The PDK used here is IHP SG13G2 with a modified .lib file: the timing, capacitance and power values were changed, while the .lef, .gds and wire RC files are unchanged. All results below are for the modified .lib, and differ from what the original PDK gives.

## config.mk

```make
export PLATFORM = ihp-sg13g2
export DESIGN_NAME = tcam_hit_encoder
export DESIGN_NICKNAME = d
export VERILOG_FILES = /design/src/rtl/tcam_hit_encoder.sv
export SDC_FILE = /design/constraint.sdc
export NUM_CORES = 1
export LEC_CHECK = 0
export ABC_AREA = 1
export BUFFER_PORTS_ARGS = -buffer_cell sg13g2_buf_2
export CAP_MARGIN = 5
export CORE_UTILIZATION = 40
export DETAILED_ROUTE_END_ITERATION = 8
export GPL_TIMING_DRIVEN = 1
export LIB_FILES = /design/modified/sg13g2_stdcell_typ_1p20V_25C.lib
export PLACE_DENSITY = 0.74
export SKIP_CTS_REPAIR_TIMING = 1
export SYNTH_ARGS = -nofsm -noshare
export SYNTH_HDL_FRONTEND = slang
export SYNTH_SLANG_ARGS = --single-unit
export TNS_END_PERCENT = 10
```

## constraint.sdc

```tcl
create_clock -name clk -period 1 [get_ports clk]
set_clock_uncertainty 0.1 [all_clocks]
set_input_delay 0.1 -clock clk [delete_from_list [all_inputs] [get_ports clk]]
set_output_delay 0.1 -clock clk [all_outputs]
set_load 0.05 [all_outputs]
```

## src/rtl/tcam_hit_encoder.sv

```systemverilog
// Serializes a TCAM match vector into a stream of matched entry indices, lowest first.
// Optional macro TCAM_HIT_COUNT_EN adds hit_count_o, the popcount of the last captured vector.
module tcam_hit_encoder #(
   parameter int N_ENTRIES = 16,
   parameter int IDX_W     = 4
) (
   input  logic                 clk,
   input  logic                 reset,
   input  logic                 hits_valid_i,
   input  logic [N_ENTRIES-1:0] hits_i,
   output logic                 idx_valid_o,
   output logic [IDX_W-1:0]     idx_o,
   input  logic                 idx_ready_i,
   output logic                 last_o,
   output logic                 miss_o,
   output logic                 drop_o,
   output logic                 busy_o
`ifdef TCAM_HIT_COUNT_EN
   ,
   output logic [IDX_W:0]       hit_count_o
`endif
);

   typedef enum logic {
      IDLE = 1'b0,
      EMIT = 1'b1
   } state_t;

   localparam logic [N_ENTRIES-1:0] ONE = N_ENTRIES'(1);

   state_t               state_q, state_d;
   logic [N_ENTRIES-1:0] pending_q, pending_d;
   logic                 miss_q, miss_d;
   logic                 drop_q, drop_d;

   logic [IDX_W-1:0]     low_idx;
   logic [N_ENTRIES-1:0] low_onehot;
   logic                 single_bit;
   logic                 handshake;

   // Scanning from the top lets the lowest set bit win.
   function automatic logic [IDX_W-1:0] lowest_idx(input logic [N_ENTRIES-1:0] v);
      logic [IDX_W-1:0] r;
      r = '0;
      for (int i = N_ENTRIES - 1; i >= 0; i--) begin
         if (v[i]) r = IDX_W'(i);
      end
      return r;
   endfunction

   function automatic logic [IDX_W:0] popcount(input logic [N_ENTRIES-1:0] v);
      logic [IDX_W:0] c;
      c = '0;
      for (int i = 0; i < N_ENTRIES; i++) begin
         c = c + (IDX_W+1)'(v[i]);
      end
      return c;
   endfunction

   assign low_idx    = lowest_idx(pending_q);
   assign low_onehot = pending_q & (~pending_q + ONE);
   // Exactly one bit set: clearing the lowest bit leaves nothing behind.
   assign single_bit = (pending_q != '0) && ((pending_q & (pending_q - ONE)) == '0);
   assign handshake  = (state_q == EMIT) && idx_ready_i;

   always_ff @(posedge clk) begin
      if (reset) begin
         state_q   <= IDLE;
         pending_q <= '0;
         miss_q    <= 1'b0;
         drop_q    <= 1'b0;
      end else begin
         state_q   <= state_d;
         pending_q <= pending_d;
         miss_q    <= miss_d;
         drop_q    <= drop_d;
      end
   end

   always_comb begin
      state_d     = state_q;
      pending_d   = pending_q;
      miss_d      = 1'b0;
      drop_d      = 1'b0;
      idx_valid_o = 1'b0;
      idx_o       = '0;
      last_o      = 1'b0;
      busy_o      = 1'b0;

      case (state_q)
         IDLE: begin
            if (hits_valid_i) begin
               if (hits_i != '0) begin
                  pending_d = hits_i;
                  state_d   = EMIT;
               end else begin
                  miss_d = 1'b1;
               end
            end
         end
         EMIT: begin
            idx_valid_o = 1'b1;
            idx_o       = low_idx;
            last_o      = single_bit;
            busy_o      = 1'b1;
            if (hits_valid_i) drop_d = 1'b1;
            if (handshake) begin
               pending_d = pending_q & ~low_onehot;
               if (single_bit) state_d = IDLE;
            end
         end
         default: begin
            state_d   = IDLE;
            pending_d = '0;
         end
      endcase
   end

   assign miss_o = miss_q;
   assign drop_o = drop_q;

`ifdef TCAM_HIT_COUNT_EN
   logic [IDX_W:0] hit_count_q, hit_count_d;

   // Only vectors accepted in IDLE count; dropped vectors leave the value alone.
   always_comb begin
      hit_count_d = hit_count_q;
      if (state_q == IDLE && hits_valid_i) hit_count_d = popcount(hits_i);
   end

   always_ff @(posedge clk) begin
      if (reset) hit_count_q <= '0;
      else       hit_count_q <= hit_count_d;
   end

   assign hit_count_o = hit_count_q;
`endif

endmodule

```

## ihp-sg13g2_excerpts/config.mk

```make
# From ihp-sg13g2/config.mk (excerpt)
# The design's config.mk overrides what is set with ?=.
export DONT_USE_CELLS += \
sg13g2_lgcp_1 \
sg13g2_sighold \
sg13g2_slgcp_1 \
sg13g2_dfrbp_2
export MIN_ROUTING_LAYER    ?= Metal2
export MAX_ROUTING_LAYER    ?= Metal5
```

## ihp-sg13g2_excerpts/tech.lef

```lef
# From ihp-sg13g2/lef/sg13g2_tech.lef (excerpt)
LAYER Metal1
  TYPE ROUTING ;
  DIRECTION HORIZONTAL ;
  PITCH 0.42 ;
  WIDTH 0.16 ;
END Metal1
LAYER Metal2
  TYPE ROUTING ;
  DIRECTION VERTICAL ;
  PITCH 0.48 ;
  WIDTH 0.20 ;
END Metal2
LAYER Metal3
  TYPE ROUTING ;
  DIRECTION HORIZONTAL ;
  PITCH 0.42 ;
  WIDTH 0.20 ;
END Metal3
LAYER Metal4
  TYPE ROUTING ;
  DIRECTION VERTICAL ;
  PITCH 0.48 ;
  WIDTH 0.20 ;
END Metal4
LAYER Metal5
  TYPE ROUTING ;
  DIRECTION HORIZONTAL ;
  PITCH 0.42 ;
  WIDTH 0.20 ;
END Metal5
# From ihp-sg13g2/lef/sg13g2_stdcell.lef (excerpt)
SITE CoreSite
  CLASS CORE ;
  SIZE 0.48 BY 3.78 ;
END CoreSite
```

## ihp-sg13g2_excerpts/setRC.tcl

```tcl
# From ihp-sg13g2/setRC.tcl (excerpt)
# kohm/um and pF/um, for estimates until the routed wires are extracted.
set_layer_rc -layer Metal2 -resistance 2.53519E-03 -capacitance 1.69121E-04
set_layer_rc -layer Metal3 -resistance 1.54329E-03 -capacitance 1.82832E-04
set_layer_rc -layer Metal4 -resistance 6.31424E-04 -capacitance 1.66454E-04
set_layer_rc -layer Metal5 -resistance 6.84051E-04 -capacitance 8.57431E-05
set_wire_rc -signal -resistance 2.07259E-03 -capacitance 1.73072E-04
set_wire_rc -clock -resistance 2.48603E-03 -capacitance 1.44812E-04
```

## ihp-sg13g2_excerpts/modified/cells.lib

```liberty
/* modified .lib (not the original values) */
/* Excerpt of the modified library that the flow read. It holds, for a selection of cell families,
   the type with the most instances after synthesis of the first run. Some cells of the worst setup
   path after layout of the first run are included. Delay tables are given for some arcs of that
   path, cut to the rows and columns near its slews and loads. The other tables are samples, cut to
   their first index points. Other cells, attributes and tables are omitted. */
/* /design/modified/sg13g2_stdcell_typ_1p20V_25C.lib (modified) */
library (sg13g2_stdcell_typ_1p20V_25C) {
  delay_model : table_lookup;
  capacitive_load_unit (1,pf);
  leakage_power_unit : "1pW";
  time_unit : "1ns";
  voltage_unit : "1V";
  nom_voltage : 1.2;
  power_lut_template (POWER_7x7ds1) {
    variable_1 : input_transition_time;
    variable_2 : total_output_net_capacitance;
  }
  lu_table_template (TIMING_DELAY_7x7ds1) {
    variable_1 : input_net_transition;
    variable_2 : total_output_net_capacitance;
  }
  power_lut_template (passive_POWER_7x1ds1) {
    variable_1 : input_transition_time;
  }
  cell (sg13g2_a21oi_1) {
    area : 9.072;
    cell_leakage_power : 167.136;
    pin (Y) {
      direction : "output";
      function : "!((A1*A2)+B1)";
      max_capacitance : 0.3;
      timing () {
        related_pin : "A1";
        timing_sense : negative_unate;
        timing_type : combinational;
        cell_rise (TIMING_DELAY_7x7ds1) {
          index_1 ("0.0186, 0.0966, 0.174");
          index_2 ("0.001, 0.0234, 0.039");
          values ( \
            "0.0436265, 0.166194, 0.249924", \
            "0.0675625, 0.196381, 0.280506", \
            "0.080665, 0.22176, 0.306956" \
          );
        }
      }
    }
    pin (A1) {
      direction : "input";
      capacitance : 0.00259197;
    }
    pin (A2) {
      direction : "input";
      capacitance : 0.00262256;
    }
    pin (B1) {
      direction : "input";
      capacitance : 0.00247533;
    }
  }
  cell (sg13g2_and2_1) {
    area : 9.072;
    cell_leakage_power : 231.185;
    pin (X) {
      direction : "output";
      function : "(A*B)";
      max_capacitance : 0.3;
      timing () {
        related_pin : "A";
        timing_sense : positive_unate;
        timing_type : combinational;
        cell_rise (TIMING_DELAY_7x7ds1) {
          index_1 ("0.0186, 0.0966");
          index_2 ("0.001, 0.0234");
          values ( \
            "0.0430934, 0.0878033", \
            "0.0640167, 0.109359" \
          );
        }
      }
    }
    pin (A) {
      direction : "input";
      capacitance : 0.00300022;
    }
    pin (B) {
      direction : "input";
      capacitance : 0.00299262;
    }
  }
  cell (sg13g2_buf_1) {
    area : 7.2576;
    cell_leakage_power : 127.968;
    pin (X) {
      direction : "output";
      function : "A";
      max_capacitance : 0.3;
    }
    pin (A) {
      direction : "input";
      capacitance : 0.00217285;
    }
  }
  cell (sg13g2_buf_8) {
    area : 23.5872;
    pin (X) {
      direction : "output";
      function : "A";
      max_capacitance : 2.4;
      timing () {
        related_pin : "A";
        timing_sense : positive_unate;
        timing_type : combinational;
        cell_rise (TIMING_DELAY_7x7ds1) {
          index_1 ("0.0186, 0.0966, 0.174");
          index_2 ("0.001, 0.1872, 0.312");
          values ( \
            "0.054753, 0.126137, 0.169126", \
            "0.0918049, 0.164341, 0.207185", \
            "0.11591, 0.190371, 0.233122" \
          );
        }
      }
    }
    pin (A) {
      direction : "input";
      capacitance : 0.00822315;
    }
  }
  cell (sg13g2_dfrbpq_1) {
    area : 48.9888;
    cell_leakage_power : 775.984;
    pin (Q) {
      direction : "output";
      function : "IQ";
      max_capacitance : 0.3;
      timing () {
        related_pin : "CLK";
        timing_sense : non_unate;
        timing_type : rising_edge;
        cell_fall (TIMING_DELAY_7x7ds1) {
          index_1 ("0.0186, 0.0966");
          index_2 ("0.001, 0.0234, 0.039");
          values ( \
            "0.100285, 0.135927, 0.158425", \
            "0.124731, 0.160454, 0.183042" \
          );
        }
      }
    }
    pin (CLK) {
      direction : "input";
      capacitance : 0.00318513;
      internal_power () {
        rise_power (passive_POWER_7x1ds1) {
          index_1 ("0.0186, 0.0966");
          values ( \
            "0.0102735, 0.00991427" \
          );
        }
      }
    }
    pin (D) {
      direction : "input";
      capacitance : 0.00163256;
    }
    pin (RESET_B) {
      direction : "input";
      capacitance : 0.00584966;
    }
    ff (IQ,IQN) {
      clear : "RESET_B'";
      clocked_on : "CLK";
      next_state : "D";
    }
  }
  cell (sg13g2_inv_1) {
    area : 5.4432;
    cell_leakage_power : 80.6441;
    pin (Y) {
      direction : "output";
      function : "!(A)";
      max_capacitance : 0.3;
    }
    pin (A) {
      direction : "input";
      capacitance : 0.00275275;
    }
  }
  cell (sg13g2_inv_2) {
    area : 7.2576;
    pin (Y) {
      direction : "output";
      function : "!(A)";
      max_capacitance : 0.6;
      timing () {
        related_pin : "A";
        timing_sense : negative_unate;
        timing_type : combinational;
        cell_fall (TIMING_DELAY_7x7ds1) {
          index_1 ("0.0186, 0.0966");
          index_2 ("0.001, 0.0468, 0.078");
          values ( \
            "0.0143613, 0.0594835, 0.0881095", \
            "0.028401, 0.0973167, 0.128683" \
          );
        }
      }
    }
    pin (A) {
      direction : "input";
      capacitance : 0.00544788;
    }
  }
  cell (sg13g2_nand2_1) {
    area : 7.2576;
    cell_leakage_power : 174.678;
    pin (Y) {
      direction : "output";
      function : "!(A*B)";
      max_capacitance : 0.3;
      internal_power () {
        related_pin : "B";
        rise_power (POWER_7x7ds1) {
          index_1 ("0.0186, 0.0966");
          index_2 ("0.001, 0.0234, 0.039");
          values ( \
            "0.00140025, 0.00150616, 0.00148844", \
            "0.00129074, 0.00140844, 0.00141217" \
          );
        }
      }
    }
    pin (A) {
      direction : "input";
      capacitance : 0.00282821;
    }
    pin (B) {
      direction : "input";
      capacitance : 0.00291856;
    }
  }
  cell (sg13g2_nand2_2) {
    area : 10.8864;
    pin (Y) {
      direction : "output";
      function : "!(A*B)";
      max_capacitance : 0.6;
      timing () {
        related_pin : "A";
        timing_sense : negative_unate;
        timing_type : combinational;
        cell_rise (TIMING_DELAY_7x7ds1) {
          index_1 ("0.0186, 0.0966");
          index_2 ("0.001, 0.0468, 0.078");
          values ( \
            "0.0153336, 0.0650198, 0.0975495", \
            "0.0292289, 0.097014, 0.130672" \
          );
        }
      }
    }
    pin (A) {
      direction : "input";
      capacitance : 0.00547979;
    }
    pin (B) {
      direction : "input";
      capacitance : 0.00559887;
    }
  }
  cell (sg13g2_nor2_1) {
    area : 7.2576;
    cell_leakage_power : 98.679;
    pin (Y) {
      direction : "output";
      function : "!(A+B)";
      max_capacitance : 0.3;
    }
    pin (A) {
      direction : "input";
      capacitance : 0.00261498;
    }
    pin (B) {
      direction : "input";
      capacitance : 0.00251039;
    }
  }
  cell (sg13g2_nor3_2) {
    area : 16.3296;
    pin (Y) {
      direction : "output";
      function : "!(A+B+C)";
      max_capacitance : 0.6;
      timing () {
        related_pin : "B";
        timing_sense : negative_unate;
        timing_type : combinational;
        cell_rise (TIMING_DELAY_7x7ds1) {
          index_1 ("0.0186, 0.0966");
          index_2 ("0.001, 0.0468, 0.078");
          values ( \
            "0.0653445, 0.272089, 0.410711", \
            "0.090136, 0.301473, 0.440643" \
          );
        }
      }
    }
    pin (A) {
      direction : "input";
      capacitance : 0.00495333;
    }
    pin (B) {
      direction : "input";
      capacitance : 0.00494655;
    }
    pin (C) {
      direction : "input";
      capacitance : 0.00479179;
    }
  }
  cell (sg13g2_o21ai_1) {
    area : 9.072;
    cell_leakage_power : 277.342;
    pin (Y) {
      direction : "output";
      function : "!((A1+A2)*B1)";
      max_capacitance : 0.3;
      timing () {
        related_pin : "A1";
        timing_sense : negative_unate;
        timing_type : combinational;
        cell_rise (TIMING_DELAY_7x7ds1) {
          index_1 ("0.0186, 0.0966, 0.174");
          index_2 ("0.001, 0.0234");
          values ( \
            "0.043447, 0.145358", \
            "0.0619764, 0.166421", \
            "0.0740246, 0.184447" \
          );
        }
      }
      internal_power () {
        related_pin : "B1";
        rise_power (POWER_7x7ds1) {
          index_1 ("0.0186, 0.0966, 0.174");
          index_2 ("0.001, 0.0234, 0.039");
          values ( \
            "0.00148448, 0.00193465, 0.00192797", \
            "0.00135005, 0.00172776, 0.00176192", \
            "0.00148002, 0.00160096, 0.00172048" \
          );
        }
      }
    }
    pin (A1) {
      direction : "input";
      capacitance : 0.00384357;
    }
    pin (A2) {
      direction : "input";
      capacitance : 0.00380828;
    }
    pin (B1) {
      direction : "input";
      capacitance : 0.00365898;
    }
  }
  cell (sg13g2_tiehi) {
    area : 7.2576;
    cell_leakage_power : 64.4534;
    pin (L_HI) {
      direction : "output";
      function : "1";
    }
  }
}
```

Results with the modified .lib:
=== After elaboration in Yosys (flattened, before gate mapping) ===
Cells that the tools add are included.
Widths: inputs -> output; s select.

* Input bits: 20
* Logic and storage cells: 54
* Bits in registers: 19

* Add/subtract/negate cells: 2
* Muxes and demuxes: 30
* Bitwise gates (word level): 7
* Reduce and logical (&&, ||, !) cells: 8
* Equality and inequality tests: 3

{| class="wikitable"
|+ Operator list
! cell !! count
|-
| $mux 4 || 17
|-
| $and 16x16->16 || 3
|-
| $mux 16 || 3
|-
| $not 16->16 || 2
|-
| $pmux 16 s2 || 1
|-
| $reduce_bool 16->1 || 2
|-
| $add 16x1->16 const B || 1
|-
| $logic_not 16->1 || 1
|-
| $sub 16x1->16 const B || 1
|-
| $mux 1 || 8
|-
| $ne 2x2->1 const B || 2
|-
| $reduce_and 3->1 || 1
|-
| $reduce_or 3->1 || 1
|-
| $logic_and 1x1->1 || 2
|-
| $ne 2x1->1 const B || 1
|-
| $not 1->1 || 2
|-
| $pmux 1 s2 || 1
|-
| $reduce_or 2->1 || 1
|}

=== Depth between registers and ports, before layout ===
Gate-level depths: netlist of the first run.

* Depth in word-level cells: 17
* Gate-level depth with buffers: 17
* Depth with buffers taken out: 17

=== Least setup slack after synthesis of the first run ===
OpenSTA, ideal clock, no wires.

* Path kind: reg-to-output
* Start: register pending_q[0]
* End: output port last_o
* Path slack: -468 ps
* Path buffers: 0
* Stages on the path, launching flop included: 12
* Arrival: 1268 ps
* Path through: dfrbpq_1 > nor2_2 > nand2_2 > nor2_2 > nand2_2 > inv_2 > nand2_2 > inv_2 > nand2_2 > nand2_2 > nand3_1 > nor4_1

* Cells in the longest elaborated chain, start to end: 5
* Elaborated cells on any way between the ends: 6

{| class="wikitable"
|+ RTL lines
! what !! line !! source
|-
| from (decl) || 32 || <nowiki>logic [N_ENTRIES-1:0] pending_q, pending_d;</nowiki>
|-
| from (signal assigned) || 74 || <nowiki>pending_q <= pending_d;</nowiki>
|-
| $sub 16x1->16 || 63 || <nowiki>assign single_bit = (pending_q != '0) && ((pending_q & (pending_q - ONE)) == '0);</nowiki>
|-
| $and 16x16->16 || 63 ||
|-
| $logic_not 16->1 || 63 ||
|-
| $logic_and 1x1->1 (*) || 63 ||
|-
| $mux 1 (*) || 90 || <nowiki>case (state_q)</nowiki>
|-
| to (decl) || 14 || <nowiki>output logic last_o,</nowiki>
|}

Mark *: on every way between the ends. The rest lies on a longest branch, timed or not.

=== Worst setup path in the final report of the first run ===
* Start: register pending_q[1]
* End: output port last_o

The elaborated chain is that of the path after synthesis.

=== Cells and area after synthesis of the first run, for the excerpt's cell types ===
{| class="wikitable"
|+ Cells by type
! cell type !! count !! total area (um^2)
|-
| nand2_1 || 56 || 406.4
|-
| inv_1 || 42 || 228.6
|-
| o21ai_1 || 36 || 326.6
|-
| dfrbpq_1 || 19 || 930.8
|-
| a21oi_1 || 14 || 127.0
|-
| nand2_2 || 7 || 76.2
|-
| buf_1 || 6 || 43.5
|-
| nor2_1 || 6 || 43.5
|-
| and2_1 || 4 || 36.3
|-
| inv_2 || 2 || 14.5
|-
| tiehi || 1 || 7.3
|-
| types not in the excerpt (8) || 30 || 301.2
|-
| total || 223 || 2542.0
|}

=== Cell delays on the worst setup path of the routed design of the first run ===
Extracted parasitics: loads include the wires, and delays are computed at the effective capacitance, not at the whole load.

* Path kind: reg-to-output
* Clock arrival at the launching flip-flop: 0.1887 ns

{| class="wikitable"
|+ Arc by arc
! cell type !! arc !! edge in and out !! wire delay to the input (ns) !! input slew (ns) !! load (pF) !! arc delay (ns)
|-
| dfrbpq_1 || CLK -> Q || rise -> fall || 0.0000 || 0.0445 || 0.0099 || 0.1226
|-
| nor2_2 || A -> Y || fall -> rise || 0.0001 || 0.0254 || 0.0199 || 0.0990
|-
| nand2_2 || B -> Y || rise -> fall || 0.0004 || 0.0981 || 0.0163 || 0.0715
|-
| nor2_2 || B -> Y || fall -> rise || 0.0001 || 0.0501 || 0.0230 || 0.1127
|-
| nand2_2 || B -> Y || rise -> fall || 0.0005 || 0.1129 || 0.0212 || 0.0835
|-
| nand2_2 || A -> Y || fall -> rise || 0.0004 || 0.0606 || 0.0100 || 0.0344
|-
| inv_2 || A -> Y || rise -> fall || 0.0001 || 0.0276 || 0.0107 || 0.0260
|-
| nor3_2 || B -> Y || fall -> rise || 0.0002 || 0.0192 || 0.0086 || 0.0998
|-
| nand3_1 || B -> Y || rise -> fall || 0.0002 || 0.0996 || 0.0132 || 0.1187
|-
| nor4_2 || B -> Y || fall -> rise || 0.0001 || 0.0993 || 0.0090 || 0.1826
|-
| buf_8 || A -> X || rise -> rise || 0.0000 || 0.1430 || 0.0548 || 0.1268
|}

* Arrival: 1.2701 ns
* Required time: 0.8000 ns
* Path slack: -0.4701 ns

Results with the modified .lib:
==> impl_results.md, run 1 <==
- VDD IR max: 0.0111 V
- Worst-skew pair later-pin latency: 190 ps
- Crit Path Class: flop to primary output
- WL final: 6.21 mm
- Sequential fraction of the synthesis area: 0.366
- Pin count of the biggest net entering global routing: 9
- Syn. warnings: 1
- Worst slew margin: 0.908
- Final Hold Viols: 0
- Number of synthesized register bits: 19
- # diodes: 0
- CTS max path bufs: 2
- Max-slew violation count: 0
- Worst EP arrival: 1270 ps
- Tap cells: 0
- Setup slack at placement: -175 ps
- CP Depth: 10
- Tot Pwr: between 2 and 2.5 mW
- Worst Setup SP: pending_q[1]$_SDFFE_PP0P_
- Syn Inst Count: roughly 220
- Leak: between 150 and 200 nW
- Die W: ~110 um
- Core Area: about 6000 sq um
- PwrDens: between 600 and 700 nW/um^2
- Final Core Density: 0.642
- Worst-path maximum fanout: 4
- Routed vias: around 1700
- Period minus WS final: roughly 1500 ps
- Reg2reg start: pending_q[1]$_SDFFE_PP0P_
- Setup TNS: -1130 ps
- CP delay by family, top: simple AND/OR/NAND/NOR gates
- Startpoint Class: flop
- Crit-path cells: nor2_2 -> nand2_2 -> nor2_2 -> nand2_2 -> nand2_2 -> inv_2 -> nor3_2 -> nand3_1 -> nor4_2 -> buf_8
- Primary FF master, synth: dfrbpq_1
- Placed insts: roughly 350
- Number of detailed-route iterations in the first pass: 4
- Layout Area Growth over Synthesis: 51.2%
- Initial antenna violation count: 0
- Mean Syn Cell Area: 11.4 sq um
- I/O pin cnt: 29
- Num CTS Buffers: 5
- Dpl hpwl: ~4.8 mm
- CTS clock-pin slew for the worst setup and hold paths: around 40 ps
- GRT Util Overall: 0.0658
- WP data required: approximately 800 ps
- Reg2Reg Depth: 14
- Nets: between 300 and 400
- Remaining DRCs: 0
- DRT antenna net count: 0
- GPL Wtd Cong: between 0.4 and 0.5
- Slowest cell on crit path: nor4_2
- Worst Hold Depth: 4
- Vias in the first global route: approximately 1600
- IO buf count: 28
- Post-synth cell types: 19
- First-pass GRT wire length: roughly 9.4 mm
- Worst setup margin: -470 ps
- H-tree levels: 2
- Status: complete, but fails checks
- Max-fanout violation count: 0
- Wirelength per Cell: ~17 um
- CP bufs+invs: 2
- Die ar.: 13200 sq um
- Crit Reg-Reg Endpoint: state_q$_SDFF_PP0_
- Synthesized cell area: 2540 sq um
- Worst path most repeated cell: nand2_2
- Worst Max-Slew Pin Slew: 231 ps
- Number of setup violations in the final report: 6
- CTS root buffer: buf_4
- Placement Rows: 20
- Congestion Overflow GR: 0
- Crit share post-route: 1.47
- DR vias/cell: roughly 4.8
- Initial DRC count: around 110
- Hold WC Path Type: primary input to flop
- Chip height: around 110 um
- Max Freq: 680 MHz
- Violated checks: setup timing
- Critical path endpoint: last_o
- RSZ-0062 raised after global routing: yes
- MaxCap Viol Count: 0
- R2r setup slk: -230 ps
- Fin cells: approximately 360
- CTS tree: done
- Setup crit end kind: primary output
- Initial Utilization: 0.425
- Slowest stage delay, CP: approximately 180 ps
- Share of cells above drive strength 1: 0.213
- Clock sink count: 19
## cell usage after synthesis (all sizes together), types with 3 or more instances
| master | number | area [sq um] |
|---|---|---|
| nand4 | 3 | 32.7 |
| buf | 8 | 61.7 |
| and2 | 4 | 36.3 |
| a21oi | 14 | 127 |
| inv | 44 | 243 |
| nand2 | 63 | 483 |
| nand2b | 4 | 36.3 |
| dfrbpq | 19 | 931 |
| nor4 | 5 | 54.4 |
| nor2 | 10 | 87.1 |
| nand3 | 8 | 72.6 |
| o21ai | 36 | 327 |
## final cells by class
class | instances | area (sq um)
Inverter | 44 | 258
Tie cell | 19 | 138
Clock buffer | 6 | 87.1
Multi-Input combinational cell | 151 | 1360
Timing Repair Buffer | 123 | 1060
Fill cell | 335 | 2140
Sequential cell | 19 | 934
## how the worst min path moves through the flow
stage / slack (ps) / endpoint / from
3_5_place_dp: 120 / pending_q[14]$_SDFFE_PP0P_ / pending_q[14]$_SDFFE_PP0P_
6_report: 3 / state_q$_SDFF_PP0_ / idx_ready_i
4_1_cts: -70 / drop_o$_SDFF_PP0_ / hits_valid_i
3_3_place_gp: 120 / pending_q[14]$_SDFFE_PP0P_ / pending_q[14]$_SDFFE_PP0P_
5_1_grt: 0.5 / state_q$_SDFF_PP0_ / idx_ready_i
2_1_floorplan: 60 / drop_o$_SDFF_PP0_ / hits_valid_i
## worst reg2reg max path: cells and delay by family (launching register included)
| kind | cells | stage delay, ps |
|---|---|---|
| buf+inv | 4 | 210 |
| flops | 1 | 120 |
| simple gates | 10 | 720 |
## stage by stage
stage | instance area [sq um] | hold WS, ps
3_5_place_dp | 3540 | 124
3_3_place_gp | 3540 | 120
5_1_grt | 3840 | 0.542
2_1_floorplan | 2690 | 58.9
4_1_cts | 3620 | -69.5
6_report | 3840 | 3.28
## layer usage
metal   vias up  global-route usage  wire length, um
Metal2      705               0.189             3650
Metal4        0                   0              383
Metal5        -                   0                0
Metal3       48              0.0870             2170
Metal1      978                   -                -
## report_power, final
part	internal, mW	switching, mW
Sequential	1.06	0.0380
Combinational	0.365	0.551
Clock	0.211	0.191
## logic make-up after synthesis
group | count (synthesis) | synth area share
AOI/OAI and AO/OA | 52 | 0.188
buffers and inverters | 52 | 0.120
DFF | 19 | 0.366
other | 1 | 0.00286
and+or+nand+nor | 99 | 0.323
## cell usage in the layout, fill, tap and decap left out, drive strengths merged
cell type	netlist	layout
dfrbpq	19	19
buf	8	126
dlygate4sd3	0	3
nand3	8	8
nor4	5	5
nor3	2	2
o21ai	36	36
nand2	63	63
a21o	2	2
and2	4	4
a21oi	14	14
inv	44	44
nor2	10	10
nand4	3	3
nand2b	4	4
tiehi	1	19
## sequential cells by signal (all words and copies together), names as in the netlist
name,flops
pending_q,16
miss_o,1
state_q,1
drop_o,1
No activity file was read; power rests on OpenSTA's default activity.
==> run 2, diff against run 1 <==
--- a/config.mk
+++ b/config.mk
@@ -10,9 +10,9 @@
 export CAP_MARGIN = 5
 export CORE_UTILIZATION = 40
 export DETAILED_ROUTE_END_ITERATION = 8
-export GPL_TIMING_DRIVEN = 1
+export GPL_TIMING_DRIVEN = 0
 export LIB_FILES = /design/modified/sg13g2_stdcell_typ_1p20V_25C.lib
-export PLACE_DENSITY = 0.74
+export PLACE_DENSITY = 0.72
 export SKIP_CTS_REPAIR_TIMING = 1
 export SYNTH_ARGS = -nofsm -noshare
 export SYNTH_HDL_FRONTEND = slang
==> constraint.sdc (replaced) <==
create_clock -name clk -period 1.5 [get_ports clk]
set_clock_uncertainty 0.1 [all_clocks]
set_input_delay 0.15 -clock clk [delete_from_list [all_inputs] [get_ports clk]]
set_output_delay 0.15 -clock clk [all_outputs]
set_load 0.05 [all_outputs]
Results with the modified .lib:
==> impl_results.md, run 2 (synthesis gave the netlist of run 1 again) <==
- CTS tree: done (unchanged)
- Reg with most FFs: pending_q (unchanged)
- Clock network fraction of total power: 0.181 (was 0.166)
- Crit-path cells: nor2_2 -> nand2_2 -> nor2_2 -> nand2_2 -> inv_2 -> nand2_2 -> inv_2 -> nand2_2 -> nand2_2 -> nand3_1 -> nor4_2 -> buf_8 (was nor2_2 -> nand2_2 -> nor2_2 -> nand2_2 -> nand2_2 -> inv_2 -> nor3_2 -> nand3_1 -> nor4_2 -> buf_8)
- Congestion Overflow GR: 0 (unchanged)
- Routed vias: 1500 (was 1731)
- Placement Rows: 20 (unchanged)
- Number of setup violations in the final report: 0 (was 6)
- WHS Endpoint: miss_o$_SDFF_PP0_ (was state_q$_SDFF_PP0_)
- Worst-path maximum fanout: 5 (was 4)
- Leak: 223 nW (was 190 nW)
- GPL Wtd Cong: 0.485 (was 0.490)
- Worst-skew pair later-pin latency: 180 ps (was 190 ps)
- Worst EP arrival: 1220 ps (was 1270 ps)
- # diodes: 0 (unchanged)
- Core Area: 5990 sq um (unchanged)
- WL Metal2: 2.97 mm (was 3.65 mm)
- Crit Reg-Reg Endpoint: pending_q[1]$_SDFFE_PP0P_ (was state_q$_SDFF_PP0_)
- DRT antenna net count: 0 (unchanged)
- Max-slew violation count: 0 (unchanged)
- RSZ-0062 raised after global routing: yes (unchanged)
- Max-fanout violation count: 0 (unchanged)
- GRT Util Overall: 0.0598 (was 0.0658)
- Period minus WS final: approximately 1500 ps
- Dpl hpwl: 4.29 mm (was 4.83 mm)
- Fillers: 382 (was 335)
- Comb power frac: 0.308 (was 0.379)
- Share of cells above drive strength 1: 0.221 (was 0.213)
- Startpoint Class: flop (unchanged)
- CTS root buffer: buf_4 (unchanged)
- Worst Hold Depth: 4 (unchanged)
- Worst slew margin: 0.915 (was 0.908)
- Status: complete, no violations (was complete, but fails checks)
- Slowest cell on crit path: nor4_2 (unchanged)
- Top sig layer: Metal4 (unchanged)
- Nets: 315 (was 383)
- Initial Utilization: 0.425 (unchanged)
- H-tree levels: 2 (unchanged)
- Register area: 938 sq um (was 934 sq um)
- Layout Area Growth over Synthesis: 26.8% (was 51.2%)
- CTS max path bufs: 2 (unchanged)
- CP bufs+invs: 3 (was 2)
- VDD IR max: 0.00426 V (was 0.0111 V)
- Chip height: 115 um (unchanged)
- Tot Pwr: 1.46 mW (was 2.42 mW)
- Reg2Reg Depth: 9 (was 14)
- Max FFs per register: 16 (unchanged)
- I/O pin cnt: 29 (unchanged)
- Num CTS Buffers: 5 (unchanged)
- Initial DRC count: 78 (was 112)
- Routed wire length on Metal4: 133 um (was 383 um)
- Most common cell after layout, fill and taps aside: nand2_1 (was buf_1)
- WL final: 5.37 mm (was 6.21 mm)
- Clock sink count: 19 (unchanged)
- WP data required: 1250 ps (was 800 ps)
- PwrDens: 454 nW/um^2 (was 629 nW/um^2)
- DR vias/cell: 5.10 (was 4.78)
- Setup crit end kind: primary output (unchanged)
- Die ar.: 13200 sq um (unchanged)
- Wirelength per Cell: 18.3 um (was 17.1 um)
- Multi-input logic area: 1320 sq um (was 1360 sq um)
- Commonest non-fill, non-tap cells in the layout: 54 x nand2_1, 38 x inv_1, 36 x o21ai_1, 33 x buf_2, 20 x buf_1 (was 84 x buf_1, 49 x nand2_1, 36 x o21ai_1, 34 x inv_1, 30 x buf_2)
- Final Hold Viols: 0 (unchanged)
- Hold WC Path Type: primary input to flop (unchanged)
- Crit share post-route: 0.977
- IO buf count: 28 (unchanged)
- Sw Ratio: 0.316 (was 0.323)
- Crit Path Class: flop to primary output (unchanged)
- R2r setup slk: 350 ps (was -230 ps)
- CTS clock-pin slew for the worst setup and hold paths: 40 ps (about the same)
- MaxCap Viol Count: 0 (unchanged)
- Number of detailed-route iterations in the first pass: 4 (unchanged)
- First-pass GRT wire length: 8.58 mm (was 9.37 mm)
- Slowest stage delay, CP: 200 ps (was 180 ps)
- Remaining DRCs: 0 (unchanged)
- Reg2reg start: state_q$_SDFF_PP0_ (was pending_q[1]$_SDFFE_PP0P_)
- Worst Max-Slew Pin Slew: 213 ps (was 231 ps)
- Hold_sp: reset (was idx_ready_i)
- Metal3 wire length: 2.27 mm (was 2.17 mm)
- Vias in the first global route: 1504 (was 1557)
- Internal power: 1.00 mW (was 1.64 mW)
- Setup TNS: 0 ps (was -1130 ps)
- Psw: 0.463 mW (was 0.780 mW)
- Tap cells: 0 (unchanged)
- Pin count of the biggest net entering global routing: 9 (unchanged)
- Worst path most repeated cell: nand2_2 (unchanged)
- Max Freq: 682 MHz
- Reg power frac: 0.512 (was 0.455)
- Initial antenna violation count: 0 (unchanged)
- CP delay by family, top: simple AND/OR/NAND/NOR gates (unchanged)
- Die W: 115 um (unchanged)
[run 2: changes by cell type in the layout (fill, tap and decap cells not counted), moves of 3 or more]
cell / previous run / this run
buf_8: 5 / 1
inv_2: 10 / 6
inv_1: 34 / 38
buf_1: 84 / 20
buf_2: 30 / 33
nand2_2: 14 / 9
nand2_1: 49 / 54
[run 2: power by group through the flow]
| stage | clock [mW] | combinational, mW | sequential, mW |
|---|---|---|---|
| 3_5_place_dp | 0 | 0.412 | 0.752 |
| 5_1_grt | 0.292 | 0.511 | 0.753 |
| 4_1_cts | 0.272 | 0.414 | 0.744 |
| 2_1_floorplan | 0 | 0.289 | 0.750 |
| 6_report | 0.264 | 0.450 | 0.748 |
| 3_3_place_gp | 0 | 0.395 | 0.749 |
[run 2: how the worst max path moves through the flow]
stage,to,depth (start not counted),from,slack (ps)
finish,last_o,12,pending_q[1]$_SDFFE_PP0P_,30
global route,last_o,10,pending_q[1]$_SDFFE_PP0P_,-80
CTS,idx_o[1],7,state_q$_SDFF_PP0_,-5
detailed placement,idx_o[1],7,state_q$_SDFF_PP0_,200
global placement,last_o,8,pending_q[1]$_SDFFE_PP0P_,220
floorplan,idx_o[3],3,state_q$_SDFF_PP0_,210
[run 2: worst min-delay path: cells and delay by family]
| kind | cells | cell delay [ps] |
|---|---|---|
| and+or+nand+nor | 1 | 30 |
| buffers and inverters | 3 | 110 |
[run 2: layout make-up]
cell class                 count  share of cell area
timing repair buffer          47               0.131
clock buffer                   6              0.0270
tie                           19              0.0428
buffer                         8              0.0191
sequential                    19               0.291
multi-input combinational    151               0.411
inverter                      44              0.0777
[run 2: metrics by stage]
step | std cells | setup slack [ps] | hold slack [ps] | cell area, sq um | utilization
final | 294 | 34.3 | 30.8 | 3220 | 0.538
after global routing | 294 | -83.2 | 20.7 | 3220 | 0.538
after CTS | 284 | -5.13 | -10.6 | 3090 | 0.516
after detailed placement | 278 | 198 | 126 | 3000 | 0.502
after global placement | 269 | 222 | 122 | 2940 | 0.491
after floorplan | 241 | 211 | 105 | 2680 | -
[run 2: layer usage]
layer,vias to the layer above,global-route usage
Metal1,840,-
Metal2,635,0.151
Metal3,25,0.0946
Metal4,0,0
Metal5,-,0
==> run 3, diff against run 2 <==
--- a/config.mk
+++ b/config.mk
@@ -8,6 +8,7 @@
 export ABC_AREA = 1
 export BUFFER_PORTS_ARGS = -buffer_cell sg13g2_buf_2
 export CAP_MARGIN = 5
+export CORE_MARGIN = 20
 export CORE_UTILIZATION = 40
 export DETAILED_ROUTE_END_ITERATION = 8
 export GPL_TIMING_DRIVEN = 0
Results with the modified .lib:
==> impl_results.md, run 3 (synthesis gave the netlist of run 1 again) <==
- Design area: 3200 sq um (was 3220 sq um)
- Wirelength per Cell: 18.7 um (was 18.3 um)
- Number of detailed-route iterations in the first pass: 4 (unchanged)
- Chip height: 120 um (was 115 um)
- Placement Rows: 20 (unchanged)
- Crit Path Class: flop to primary output (unchanged)
- Setup crit end kind: primary output (unchanged)
- Slowest cell on crit path: nor4_2 (unchanged)
- CTS root buffer: buf_4 (unchanged)
- Initial antenna violation count: 0 (unchanged)
- Pin count of the biggest net entering global routing: 9 (unchanged)
- H-tree levels: 2 (unchanged)
- CTS max path bufs: 2 (unchanged)
- Final Hold Viols: 0 (unchanged)
- Top sig layer: Metal4 (unchanged)
- Setup slack at placement: 200 ps (was 198 ps)
- Register area: 938 sq um (unchanged)
- Max-fanout violation count: 0 (unchanged)
- RSZ-0062 raised after global routing: yes (unchanged)
- Slowest stage delay, CP: 190 ps (was 200 ps)
- # diodes: 0 (unchanged)
- CTS tree: done (unchanged)
- Worst-skew pair later-pin latency: 190 ps (was 180 ps)
- Crit-path cells: inv_2 -> nand2_2 -> inv_1 -> nand2_2 -> nor2_2 -> nand2_2 -> inv_2 -> nand2_2 -> inv_2 -> nand2_2 -> nand2_2 -> nand3_1 -> nor4_2 -> buf_8 (was nor2_2 -> nand2_2 -> nor2_2 -> nand2_2 -> inv_2 -> nand2_2 -> inv_2 -> nand2_2 -> nand2_2 -> nand3_1 -> nor4_2 -> buf_8)
- Startpoint Class: flop (unchanged)
- Hold WC Path Type: primary input to flop (unchanged)
- GPL Wtd Cong: 0.493 (was 0.485)
- PwrDens: 454 nW/um^2 (about the same)
- Max-slew violation count: 0 (unchanged)
- Num CTS Buffers: 5 (unchanged)
- Max FFs per register: 16 (unchanged)
- Placed cell areas: 3000 sq um (unchanged)
- R2r setup slk: 340 ps (was 350 ps)
- Reg with most FFs: pending_q (unchanged)
- MaxCap Viol Count: 0 (unchanged)
- Clock sink count: 19 (unchanged)
- First-pass GRT wire length: 8.41 mm (was 8.58 mm)
- Most common cell after layout, fill and taps aside: nand2_1 (unchanged)
- Die W: 120 um (was 115 um)
- Crit share post-route: 0.965 (was 0.977)
- Max Freq: 691 MHz (was 682 MHz)
- Status: complete, no violations (unchanged)
- Initial Utilization: 0.425 (unchanged)
- Worst hold slack: 28.1 ps (was 30.8 ps)
- Worst-path maximum fanout: 4 (was 5)
- GRT Util Overall: 0.0541 (was 0.0598)
- IO buf count: 28 (unchanged)
- Fillers: 389 (was 382)
- Worst EP arrival: 1200 ps (was 1220 ps)
- Share of cells above drive strength 1: 0.205 (was 0.221)
- Worst setup margin: 52.9 ps (was 34.3 ps)
- CTS clock-pin slew for the worst setup and hold paths: 40 ps (about the same)
- Core Area: 5990 sq um (unchanged)
- Multi-input logic area: 1320 sq um (about the same)
- Die ar.: 14300 sq um (was 13200 sq um)
- Period minus WS final: 1450 ps (was 1470 ps)
- Initial DRC count: 101 (was 78)
- Dpl hpwl: 4.41 mm (was 4.29 mm)
- Worst slew margin: 0.908 (was 0.915)
- Commonest non-fill, non-tap cells in the layout: 55 x nand2_1, 40 x inv_1, 36 x o21ai_1, 31 x buf_2, 21 x buf_1 (was 54 x nand2_1, 38 x inv_1, 36 x o21ai_1, 33 x buf_2, 20 x buf_1)
- Tap cells: 0 (unchanged)
- WL Metal2: 2.94 mm (was 2.97 mm)
- Routed wire length on Metal4: 361 um (was 133 um)
- Metal3 wire length: 2.18 mm (was 2.27 mm)
- WP data required: 1250 ps (about the same)
- Layout Area Growth over Synthesis: 26.1% (was 26.8%)
- Worst path most repeated cell: nand2_2 (unchanged)
- DR vias/cell: 5.15 (was 5.10)
- Vias in the first global route: 1398 (was 1504)
- Leak: 221 nW (was 223 nW)
- Congestion Overflow GR: 0 (unchanged)
- Remaining DRCs: 0 (unchanged)
- Nets: 314 (was 315)
- Worst Max-Slew Pin Slew: 231 ps (was 213 ps)
- VDD IR max: 0.00530 V (was 0.00426 V)
- I/O pin cnt: 29 (unchanged)
- Routed vias: 1508 (was 1500)
- Number of setup violations in the final report: 0 (unchanged)
- WL final: 5.48 mm (was 5.37 mm)
- DRT antenna net count: 0 (unchanged)
[run 3: changes by cell type in the layout (fill, tap and decap cells not counted)]
| cell | before | now |
|---|---|---|
| buf_1 | 20 | 21 |
| buf_2 | 33 | 31 |
| inv_1 | 38 | 40 |
| inv_2 | 6 | 4 |
| nand2_1 | 54 | 55 |
| nand2_2 | 9 | 8 |
[run 3: path summary, 6_finish.rpt]
| check | from | to | cells past startpoint |
|---|---|---|---|
| worst max-delay path | pending_q[7]$_SDFFE_PP0P_ | last_o | 14 |
| worst min-delay path | reset | miss_o$_SDFF_PP0_ | 4 |
| worst max register to register | state_q$_SDFF_PP0_ | pending_q[7]$_SDFFE_PP0P_ | 9 |
| worst min register to register | pending_q[9]$_SDFFE_PP0P_ | pending_q[9]$_SDFFE_PP0P_ | 2 |
[run 3: cell type report]
cell class	count	area share
clock buffers	6	0.0272
repair buffers	46	0.129
plain buffers	8	0.0193
flip-flops and latches	19	0.293
tie cells	19	0.0430
multi-input cells	151	0.412
inverters	44	0.0770
[run 3: through the flow]
step,util,power (mW),TNS (ps),std cells
after detailed placement,0.502,1.17,0,278
after global routing,0.535,1.55,-42.6,293
after CTS,0.516,1.43,0,284
final,0.535,1.46,0,293
after global placement,0.491,1.14,0,269
after floorplan,-,1.04,0,241
[run 3: report_power, final]
part | internal (mW) | total [mW] | switching (mW)
sequential | 0.710 | 0.748 | 0.0378
clock | 0.141 | 0.262 | 0.121
combinational | 0.145 | 0.445 | 0.300
total | 0.996 | 1.46 | 0.459
[run 3: worst max-delay path, delay by kind of cell, from the launching register on]
family	cells	cell delay (ps)
and+or+nand+nor	9	610
buffers and inverters	5	250
DFF	1	130
[run 3: layer usage]
layer | vias to the layer above | GRT usage
Metal1 | 836 | -
Metal2 | 620 | 0.141
Metal3 | 52 | 0.0812
Metal4 | 0 | 0.00202
Metal5 | - | 0
